==> src/rtl/game_pkg.sv <==
// game_pkg: shared state encoding and output defaults for the memory game control unit
package game_pkg;

    typedef enum logic [3:0] {
        S_INIT      = 4'd0,
        S_SETUP     = 4'd1,
        S_PREP      = 4'd2,
        S_PLAY_FPGA = 4'd3,
        S_PLAY_USER = 4'd4,
        S_CHECK     = 4'd5,
        S_NEXT      = 4'd6,
        S_ROUND_CHK = 4'd7,
        S_RESULT    = 4'd8
    } state_t;

    // Output vector order: {r1, r2, e1, e2, e3, e4, sel}
    localparam logic [6:0] OUT_DEFAULT = 7'b0000001;
    localparam logic [6:0] OUT_INIT    = 7'b1100001;
    localparam logic [6:0] OUT_SETUP   = 7'b0010001;
    localparam logic [6:0] OUT_PREP    = 7'b0100001;
    localparam logic [6:0] OUT_FPGA    = 7'b0000101;
    localparam logic [6:0] OUT_USER    = 7'b0001001;
    localparam logic [6:0] OUT_NEXT    = 7'b0000011;
    localparam logic [6:0] OUT_RESULT  = 7'b0000000;

endpackage

==> src/rtl/edge_detect.sv <==
// edge_detect: one-cycle pulse on each rising edge of a synchronized level input
module edge_detect (
    input  logic clock_50,
    input  logic reset,
    input  logic din,
    output logic pulse
);

    logic din_q;

    // Remember the previous level so a held input yields a single pulse
    always_ff @(posedge clock_50) begin
        if (reset) din_q <= 1'b0;
        else       din_q <= din;
    end

    assign pulse = din & ~din_q;

endmodule

==> src/rtl/game_control.sv <==
// game_control: Moore FSM sequencing the memory game datapath
module game_control
    import game_pkg::*;
(
    input  logic       clock_50,
    input  logic       reset,
    input  logic       enter,
    input  logic       end_fpga,
    input  logic       end_user,
    input  logic       end_time,
    input  logic       win,
    input  logic       match,
    output logic       r1,
    output logic       r2,
    output logic       e1,
    output logic       e2,
    output logic       e3,
    output logic       e4,
    output logic       sel,
    output logic [3:0] state_o
);

    state_t     state_q, state_d;
    logic       enter_p;
    logic [6:0] outs;

    edge_detect u_enter_edge (
        .clock_50 (clock_50),
        .reset    (reset),
        .din      (enter),
        .pulse    (enter_p)
    );

    // State register; reset overrides any pending transition
    always_ff @(posedge clock_50) begin
        if (reset) state_q <= S_INIT;
        else       state_q <= state_d;
    end

    // Next-state logic; unused codes fall back to S_INIT
    always_comb begin
        state_d = state_q;
        case (state_q)
            S_INIT:      state_d = S_SETUP;
            S_SETUP:     state_d = enter_p ? S_PREP : S_SETUP;
            S_PREP:      state_d = S_PLAY_FPGA;
            S_PLAY_FPGA: state_d = end_fpga ? S_PLAY_USER : S_PLAY_FPGA;
            S_PLAY_USER: state_d = end_time ? S_RESULT : (end_user ? S_CHECK : S_PLAY_USER);
            S_CHECK:     state_d = match ? S_NEXT : S_RESULT;
            S_NEXT:      state_d = S_ROUND_CHK;
            S_ROUND_CHK: state_d = win ? S_RESULT : S_PREP;
            S_RESULT:    state_d = enter_p ? S_INIT : S_RESULT;
            default:     state_d = S_INIT;
        endcase
    end

    // Moore output decode from the state register only
    always_comb begin
        outs = OUT_DEFAULT;
        case (state_q)
            S_INIT:      outs = OUT_INIT;
            S_SETUP:     outs = OUT_SETUP;
            S_PREP:      outs = OUT_PREP;
            S_PLAY_FPGA: outs = OUT_FPGA;
            S_PLAY_USER: outs = OUT_USER;
            S_NEXT:      outs = OUT_NEXT;
            S_RESULT:    outs = OUT_RESULT;
            default:     outs = OUT_DEFAULT;
        endcase
    end

    assign {r1, r2, e1, e2, e3, e4, sel} = outs;
    assign state_o = state_q;

endmodule

==> config.mk <==
export PLATFORM = ihp-sg13g2
export DESIGN_NAME = game_control
export DESIGN_NICKNAME = d
export VERILOG_FILES = /design/src/rtl/game_pkg.sv /design/src/rtl/edge_detect.sv /design/src/rtl/game_control.sv
export SDC_FILE = /design/constraint.sdc
export NUM_CORES = 1
export LEC_CHECK = 0
export ABC_AREA = 1
export BUFFER_PORTS_ARGS = -buffer_cell sg13g2_buf_4
export CORE_AREA = 24 24 87 90
export DETAILED_ROUTE_END_ITERATION = 10
export DIE_AREA = 0 0 111 114
export SLEW_MARGIN = 20
export SYNTH_ARGS = -nofsm -noshare
export SYNTH_HDL_FRONTEND = slang
export SYNTH_SLANG_ARGS = --single-unit
==> constraint.sdc <==
create_clock -name clock_50 -period 1.4 [get_ports clock_50]
set_input_delay 0 -clock clock_50 [delete_from_list [all_inputs] [get_ports clock_50]]
set_output_delay 0 -clock clock_50 [all_outputs]
set_load 0.005 [all_outputs]
==> flow_metrics.env, run 1 <==
export IMPL_drcViolationCount=0
export IMPL_synth_flop_cell="dfrbpq_1"
export IMPL_synth_area_um2=686
export IMPL_placed_cell_area_um2=976
export IMPL_start_util=0.180
export IMPL_antenna_found_initial=0
export IMPL_wire_per_inst_um=19.4
export IMPL_cp_slowest_stage_delay_ns=0.25
export IMPL_clk_path_buf_depth=2
export IMPL_arrival_ns=0.88
export IMPL_yosysUniqueCellTypes=14
export IMPL_grt_pass1_wl_um=2620
export IMPL_hold_path_class="input pin to flip-flop"
export IMPL_crit_top_cell="nor2_1"
export IMPL_cts_buffers=3
export IMPL_tns_ns=0
export IMPL_drtIter0Drc=16
export IMPL_rows=16
export IMPL_numPortBuffers=18
export IMPL_synth_top_cell_area_share=0.357
export IMPL_yosys_register_bits=5
export IMPL_final_hold_violation_count=0
export IMPL_tightest_slew_ns=0.149
export IMPL_worstPathRequired_ns=1.42
export IMPL_p_per_area_mw_per_mm2=350
export IMPL_fin_util=0.270
export IMPL_rrSetupSlack_ns=0.54
export IMPL_rsz0062_at_grt="no"
export IMPL_cts_htree_levels=1
export IMPL_vdd_ir_drop_max_mv=1.26
export IMPL_crit_chain="inv_1, nor2_1, nand2_1, o21ai_1, nor2_1, nor2_1"
export IMPL_reg2reg_from="state_o[0]"
export IMPL_fillers=276
export IMPL_hold_slack_ns=0.0199
export IMPL_fin_crit_sh=0.614
export IMPL_maxCapViolCount=0
export IMPL_status="finished clean"
export IMPL_syn_to_final_growth_pct=49.5
export IMPL_fmax_mhz=1160
export IMPL_fin_area_mm2=0.00103
export IMPL_first_pass_iters=3
export IMPL_cts_sinks=5
export IMPL_grt_pass1_vias=424
export IMPL_post_synth_top_count_cell="nor2_1"
export IMPL_grt_max_degree=7
export IMPL_power_total_uw=359
export IMPL_hpwl_um=1540
export IMPL_hold_end="u_enter_edge.din_q"
export IMPL_min_path_cells=3
export IMPL_post_cts_setup_buffer_count=0
export IMPL_min_period_ns=0.859
export IMPL_critPathSlowestCell="dfrbpq_1"
export IMPL_drv_fanout=0
export IMPL_final_net_count=97
export IMPL_io_pin_count=19
export IMPL_dieHeight_um=114
export IMPL_drive_above_1_share=0.318
export IMPL_yosys_warnings=1
export IMPL_track_usage=0.0200
export IMPL_critPathMaxFanout=6
export IMPL_gp_congestion=0.493
export IMPL_reg2reg_to="state_o[0]"
export IMPL_fp_dieArea_mm2=0.0127
export IMPL_tap_cell_count=0
export IMPL_core_mm2=0.00380
export IMPL_clkTransAtPathRegs_ns=0.04
export IMPL_synth_cells=61
export IMPL_synth_common_cells="13 x nor2_1, 12 x inv_1, 9 x nand2_1"
export IMPL_fin_worst_skew_ns=0.00114
export IMPL_antennaDiodeCount=0
export IMPL_cp_end_kind="flip-flop"
export IMPL_yosys_area_top_type="dfrbpq_1"
export IMPL_slew_headroom=0.940
export IMPL_crit_type="flip-flop to flip-flop"
export IMPL_start_kind="flip-flop"
export IMPL_syn_avg_cell_area_um2=11.2
export IMPL_leakagePower_uw=0.175
export IMPL_clk_latency_ns=0.14
export IMPL_grt_ovfl_total=0
export IMPL_viasPerCell=4.66
export IMPL_cts_root_buf="buf_2"
export IMPL_routed_wl_um=1710
export IMPL_yosys_top_cells_area="dfrbpq_1 36%, nor2_1 14%, inv_1 9.5%"
export IMPL_ys_seq_area_frac=0.357
export IMPL_setup_viol=0
export IMPL_worst_r2r_cell_count=6
export IMPL_fp_dieW_um=111
export IMPL_drv_slew=0
export IMPL_final_antenna_net_count=0
export IMPL_cts_tree="done"
export IMPL_worstHoldStart="enter"
export IMPL_vias=410
## per-layer routing
layer | GRT usage | vias up | wire length, um
Metal5 | 0 | - | 0
Metal4 | 0 | 0 | 5
Metal3 | 0.0267 | 2 | 566
Metal2 | 0.0575 | 170 | 1140
Metal1 | - | 238 | -
## cell type report
class | instances | area [um2] | area share
multi-input cells | 42 | 361 | 0.352
repair buffers | 19 | 278 | 0.271
flip-flops and latches | 5 | 245 | 0.239
inverters | 13 | 72.6 | 0.0708
tie cells | 5 | 36.3 | 0.0354
clock buffers | 3 | 27.2 | 0.0265
clock inverters | 1 | 5.44 | 0.00531
## where the power goes
group | internal (uW) | switching [uW]
combinational | 38.9 | 31.2
sequential | 202 | 6.60
clock | 44.1 | 36.4
## stage by stage
stage                     setup slack (ns)  cells
final                                0.541     88
after global routing                 0.452     88
after detailed placement             0.558     83
after CTS                            0.539     88
after global placement               0.563     83
after floorplan                      0.643     65
## cell families after synthesis
family                 after synthesis  synth area share
buffers and inverters               13             0.106
other                                1            0.0106
AOI/OAI and AO/OA                    8             0.111
and+or+nand+nor                     34             0.415
DFF                                  5             0.357
## placed cells by master (no fill, tap or decap), types with 3 or more instances in the layout
| cell | count |
|---|---|
| o21ai_1 | 3 |
| tiehi | 5 |
| buf_4 | 18 |
| nand2_1 | 9 |
| a21oi_1 | 4 |
| buf_2 | 3 |
| nand3_1 | 5 |
| nor2_2 | 4 |
| dfrbpq_1 | 5 |
| nor2_1 | 13 |
| inv_1 | 13 |
## repair_timing
action	CTS	global route
hold buffers	1	0
endpoints found under the hold margin	1	0
gates resized for setup	0	0
## worst max-delay path by stage
stage	cells past startpoint	slack [ns]	from	to
after global placement	4	0.56	state_o[1]	state_o[1]
after global routing	6	0.45	state_o[0]	state_o[1]
final	6	0.54	state_o[0]	state_o[0]
after floorplan	6	0.64	state_o[0]	state_o[3]
after detailed placement	4	0.56	state_o[1]	state_o[2]
after CTS	6	0.54	state_o[0]	state_o[2]
## critical path: cells and delay by family, from the launching register on
family | cells | cell delay (ns)
AOI/OAI and AO/OA | 1 | 0.10
buffers and inverters | 1 | 0.07
DFF | 1 | 0.25
and+or+nand+nor | 4 | 0.31
## sequential cells by signal, indices dropped and copies added, names as in the netlist
signal              count
state_o                 4
u_enter_edge.din_q      1
Note: power is estimated with default switching activity, not from simulation.
==> run 2, diff against run 1 <==
- clock period: 1.4 -> 0.8 ns (I/O delays scaled with it)
==> run 2 against run 1 <==
  * Worst hold slack got worse by 0.0014 ns
  * Non-clock buffer count increased by 10
  * Global-route usage increased by 0.15 points
  * Power increased by 80%
  * Via count increased by 11%
  * Register-to-register slack got worse by 0.54 ns
  * Final cell count increased by 11%
  * Largest power group unchanged
==> flow_metrics.env, run 2 (synthesis gave the netlist of run 1 again) <==
export IMPL_status="finished clean"
export IMPL_gp_congestion=0.494
export IMPL_drcViolationCount=0
export IMPL_tap_cell_count=0
export IMPL_hold_path_class="input pin to flip-flop"
export IMPL_p_int_uw=512
export IMPL_worst_r2r_cell_count=4
export IMPL_routed_wl_um=1820
export IMPL_critPathMaxFanout=5
export IMPL_switching_share=0.208
export IMPL_cts_buffers=3
export IMPL_drv_fanout=0
export IMPL_cts_sinks=5
export IMPL_io_pin_count=19
export IMPL_seqPwrFrac=0.565
export IMPL_vdd_ir_drop_max_mv=3.21
export IMPL_first_pass_iters=4
export IMPL_fin_worst_skew_ns=0.00149
export IMPL_tns_ns=0
export IMPL_combPwrFrac=0.223
export IMPL_dpl_worst_slack_ns=-0.0132
export IMPL_slew_headroom=0.937
export IMPL_cts_htree_levels=1
export IMPL_p_per_area_mw_per_mm2=574
export IMPL_maxCapViolCount=0
export IMPL_start_util=0.180
export IMPL_grt_pass1_vias=468
export IMPL_fmax_mhz=1260
export IMPL_fin_crit_sh=0.994
export IMPL_crit_type="flip-flop to flip-flop"
export IMPL_p_clk_frac=0.213
export IMPL_numPortBuffers=18
export IMPL_grt_max_degree=6
export IMPL_min_path_cells=3
export IMPL_core_mm2=0.00380
export IMPL_dieHeight_um=114
export IMPL_cts_tree="done"
export IMPL_final_cell_mix="18 x buf_4, 13 x inv_1, 11 x nor2_1"
export IMPL_fp_dieArea_mm2=0.0127
export IMPL_placed_cell_area_mm2=0.00102
export IMPL_grt_ovfl_total=0
export IMPL_clk_path_buf_depth=2
export IMPL_clk_latency_ns=0.14
export IMPL_largest_register_ff_count=4
export IMPL_timing_final_ws_setup_ns=0.00476
export IMPL_grt_pass1_wl_um=2860
export IMPL_drtIter0Drc=38
export IMPL_setup_viol=0
export IMPL_final_net_count=107
export IMPL_fillers=272
export IMPL_fin_area_mm2=0.00113
export IMPL_worstPathRequired_ns=0.81
export IMPL_track_usage=0.0214
export IMPL_wire_per_inst_um=18.6
export IMPL_p_sw_uw=134
export IMPL_cp_end_kind="flip-flop"
export IMPL_hpwl_um=1610
export IMPL_cts_root_buf="buf_2"
export IMPL_viasPerCell=4.65
export IMPL_clkTransAtPathRegs_ns=0.04
export IMPL_final_antenna_net_count=0
export IMPL_syn_to_final_growth_pct=64.3
export IMPL_hold_slack_ns=0.0185
export IMPL_min_period_ns=0.795
export IMPL_vias=456
export IMPL_leakagePower_uw=0.172
export IMPL_antennaDiodeCount=0
export IMPL_arrival_ns=0.81
export IMPL_drv_slew=0
export IMPL_rsz0062_at_grt="yes"
export IMPL_start_kind="flip-flop"
export IMPL_multi_input_area_um2=383
export IMPL_ff_latch_area_um2=252
export IMPL_rows=16
export IMPL_drive_above_1_share=0.388
export IMPL_fp_dieW_um=111
export IMPL_final_hold_violation_count=0
export IMPL_final_common_cell="buf_4"
export IMPL_tightest_slew_ns=0.158
export IMPL_antenna_found_initial=0
[run 2: final timing paths]
| path | slack (ns) | from | end |
|---|---|---|---|
| worst max-delay path | 0.005 | state_o[1] | state_o[2] |
| worst min-delay path | 0.02 | enter | u_enter_edge.din_q |
| worst max register to register | 0.005 | state_o[1] | state_o[2] |
| worst min register to register | 0.45 | state_o[0] | state_o[2] |
[run 2: repair_timing]
item,in CTS,in global routing
pin swaps,3,6
cloned,0,0
hold buffers,1,0
hold endpoints to repair,1,0
resized for setup,1,9
endpoints found under the setup margin,5,10
setup buffers,3,2
[run 2: metrics by stage]
stage	power [uW]	utilization	instances
floorplan	416	-	65
detailed placement	499	0.268	89
finish	647	0.296	98
global route	686	0.296	98
CTS	643	0.287	97
global placement	497	0.268	89
[run 2: power groups by stage]
stage	Combinational (uW)	Sequential, uW	Clock, uW
3_5_place_dp	135	364	0
3_3_place_gp	134	363	0
5_1_grt	164	366	156
4_1_cts	141	361	141
2_1_floorplan	50.3	366	0
6_report	144	365	138
[run 2: critical path, stage by stage, from the launching register on]
cell and delay [ns]:
dfrbpq_2 0.21, nor2_2 0.07, nand3_1 0.13, a21o_2 0.19, a21oi_1 0.07
[run 2: area by class of cell]
type                    count  share of cell area
clock buffers               3              0.0242
repair buffers             29               0.311
flip-flops and latches      5               0.224
tie cells                   5              0.0322
inverters                  13              0.0644
multi-input cells          42               0.340
clock inverters             1             0.00483
[run 2: routing by layer]
metal / GRT usage / vias up / wire (um) / share of wire
Metal1: - / 260 / - / -
Metal2: 0.0621 / 190 / 1160 / 0.64
Metal3: 0.0284 / 6 / 634 / 0.35
Metal4: 0 / 0 / 26 / 0.014
Metal5: 0 / - / 0 / 0
==> run 3, diff against run 2 <==
- clock period: 0.8 -> 0.9 ns (I/O delays scaled with it)
==> run 3 against run 2 <==
  * First-iteration DRC count fell by 29%
  * Clock skew grew 0.00064 ns
  * Clock-buffer cell count stayed put
  * Sequential power shrank 11%
  * Die area did not move
  * Highest routed layer unchanged
  * Final cell count decreased by 6.1%
  * Fmax decreased by 2.0%
  * Non-clock buffer count fell by 6
  * Global-route usage rose by 0.082 points
  * Critical path depth increased by 3
  * Clock power shrank 5%
==> flow_metrics.env, run 3 (synthesis gave the netlist of run 1 again) <==
export IMPL_status="finished clean"
export IMPL_io_pin_count=19
export IMPL_critPathMaxFanout=5
export IMPL_cts_tree="done"
export IMPL_grt_max_degree=7
export IMPL_tightest_slew_ns=0.144
export IMPL_metal3_length_um=615
export IMPL_multi_input_area_um2=372
export IMPL_p_per_area_mw_per_mm2=534
export IMPL_fp_dieW_um=111
export IMPL_timing_final_ws_setup_ns=0.0888
export IMPL_track_usage=0.0223
export IMPL_largest_register_ff_count=4
export IMPL_final_cell_mix="18 x buf_4, 12 x inv_1, 12 x nor2_1"
export IMPL_seqPwrFrac=0.566
export IMPL_cts_buffers=3
export IMPL_dieHeight_um=114
export IMPL_setup_viol=0
export IMPL_p_int_uw=447
export IMPL_drtIter0Drc=27
export IMPL_dpl_worst_slack_ns=0.0615
export IMPL_arrival_ns=0.84
export IMPL_startpoint="state_o[3]"
export IMPL_hpwl_um=1600
export IMPL_start_util=0.180
export IMPL_fillers=279
export IMPL_cts_sinks=5
export IMPL_clk_latency_ns=0.15
export IMPL_final_hold_violation_count=0
export IMPL_maxCapViolCount=0
export IMPL_start_kind="flip-flop"
export IMPL_tns_ns=0
export IMPL_worst_r2r_cell_count=7
export IMPL_combPwrFrac=0.204
export IMPL_crit_type="flip-flop to flip-flop"
export IMPL_slew_headroom=0.942
export IMPL_dr_wl_metal4_um=33
export IMPL_rrSetupSlack_ns=0.09
export IMPL_fmax_mhz=1230
export IMPL_drv_slew=0
export IMPL_grt_pass1_wl_um=2860
export IMPL_core_mm2=0.00380
export IMPL_reg2reg_to="state_o[0]"
export IMPL_drcViolationCount=0
export IMPL_first_pass_iters=4
export IMPL_final_common_cell="buf_4"
export IMPL_fin_area_mm2=0.00107
export IMPL_syn_to_final_growth_pct=56.3
export IMPL_wire_per_inst_um=19.9
export IMPL_viasPerCell=4.65
export IMPL_antennaDiodeCount=0
export IMPL_reg2reg_from="state_o[3]"
export IMPL_clk_path_buf_depth=2
export IMPL_crit_end="state_o[0]"
export IMPL_rows=16
export IMPL_drive_above_1_share=0.380
export IMPL_min_period_ns=0.811
export IMPL_p_clk_frac=0.230
export IMPL_leakagePower_uw=0.174
export IMPL_cp_end_kind="flip-flop"
export IMPL_routed_wl_um=1830
export IMPL_final_antenna_net_count=0
export IMPL_numPortBuffers=18
export IMPL_grt_pass1_vias=440
export IMPL_fp_dieArea_mm2=0.0127
export IMPL_placed_cell_area_um2=983
export IMPL_hold_path_class="input pin to flip-flop"
export IMPL_drv_fanout=0
export IMPL_grt_ovfl_total=0
export IMPL_switching_share=0.218
export IMPL_fin_util=0.282
export IMPL_tap_cell_count=0
export IMPL_fin_crit_sh=0.901
export IMPL_p_sw_uw=125
export IMPL_cts_root_buf="buf_2"
export IMPL_ff_latch_area_um2=250
export IMPL_final_net_count=101
export IMPL_clkTransAtPathRegs_ns=0.04
export IMPL_wirelength_metal2_um=1180
export IMPL_gp_congestion=0.493
export IMPL_fin_worst_skew_ns=0.00213
export IMPL_cts_htree_levels=1
export IMPL_worstPathRequired_ns=0.92
export IMPL_vias=428
export IMPL_antenna_found_initial=0
export IMPL_vdd_ir_drop_max_mv=9.76
run 3: worst min path at each step:
stage	endpoint	slack, ns	from	cells past startpoint
after global routing	u_enter_edge.din_q	0.02	enter	3
after detailed placement	u_enter_edge.din_q	0.14	reset	2
final	u_enter_edge.din_q	0.01	enter	3
after floorplan	u_enter_edge.din_q	0.06	reset	1
after global placement	u_enter_edge.din_q	0.14	reset	2
after CTS	u_enter_edge.din_q	0.01	enter	3
run 3: worst max-delay path, cell delays in order (launching register included):
cell	delay [ns]
dfrbpq_2	0.21
inv_2	0.03
nand2_2	0.08
nor3_2	0.15
nor2_1	0.07
nand2_1	0.05
nor2_1	0.04
nor2_1	0.06
run 3: layer usage:
metal,up-vias,track usage,part of all wire
Metal1,248,-,-
Metal2,174,0.0656,0.65
Metal3,6,0.0287,0.34
Metal4,0,0,0.018
Metal5,-,0,0
run 3: stage by stage:
step                total power [uW]  std cells  hold slack [ns]
finish                           572         92           0.0125
global route                     606         92           0.0204
CTS                              572         89           0.0104
detailed placement               438         84            0.139
global placement                 437         84            0.138
floorplan                        370         65           0.0559
run 3: cell type report:
type,instances,share of cell area
clock inverter,1,0.00508
clock buffer,3,0.0254
multi-input combinational,42,0.347
timing repair buffer,23,0.286
tie,5,0.0338
inverter,13,0.0694
sequential,5,0.234
run 3: power by group through the flow:
stage / Sequential, uW / Clock, uW / Combinational, uW
global route: 325 / 149 / 133
detailed placement: 324 / 0 / 113
floorplan: 325 / 0 / 44.7
CTS: 321 / 135 / 116
global placement: 324 / 0 / 113
finish: 324 / 131 / 117
run 3: repair_timing:
action                                 CTS  global route
setup endpoints to repair                0             4
setup buffers                            0             3
endpoints found under the hold margin    1             0
gates resized for setup                  0             7
hold buffers                             1             0
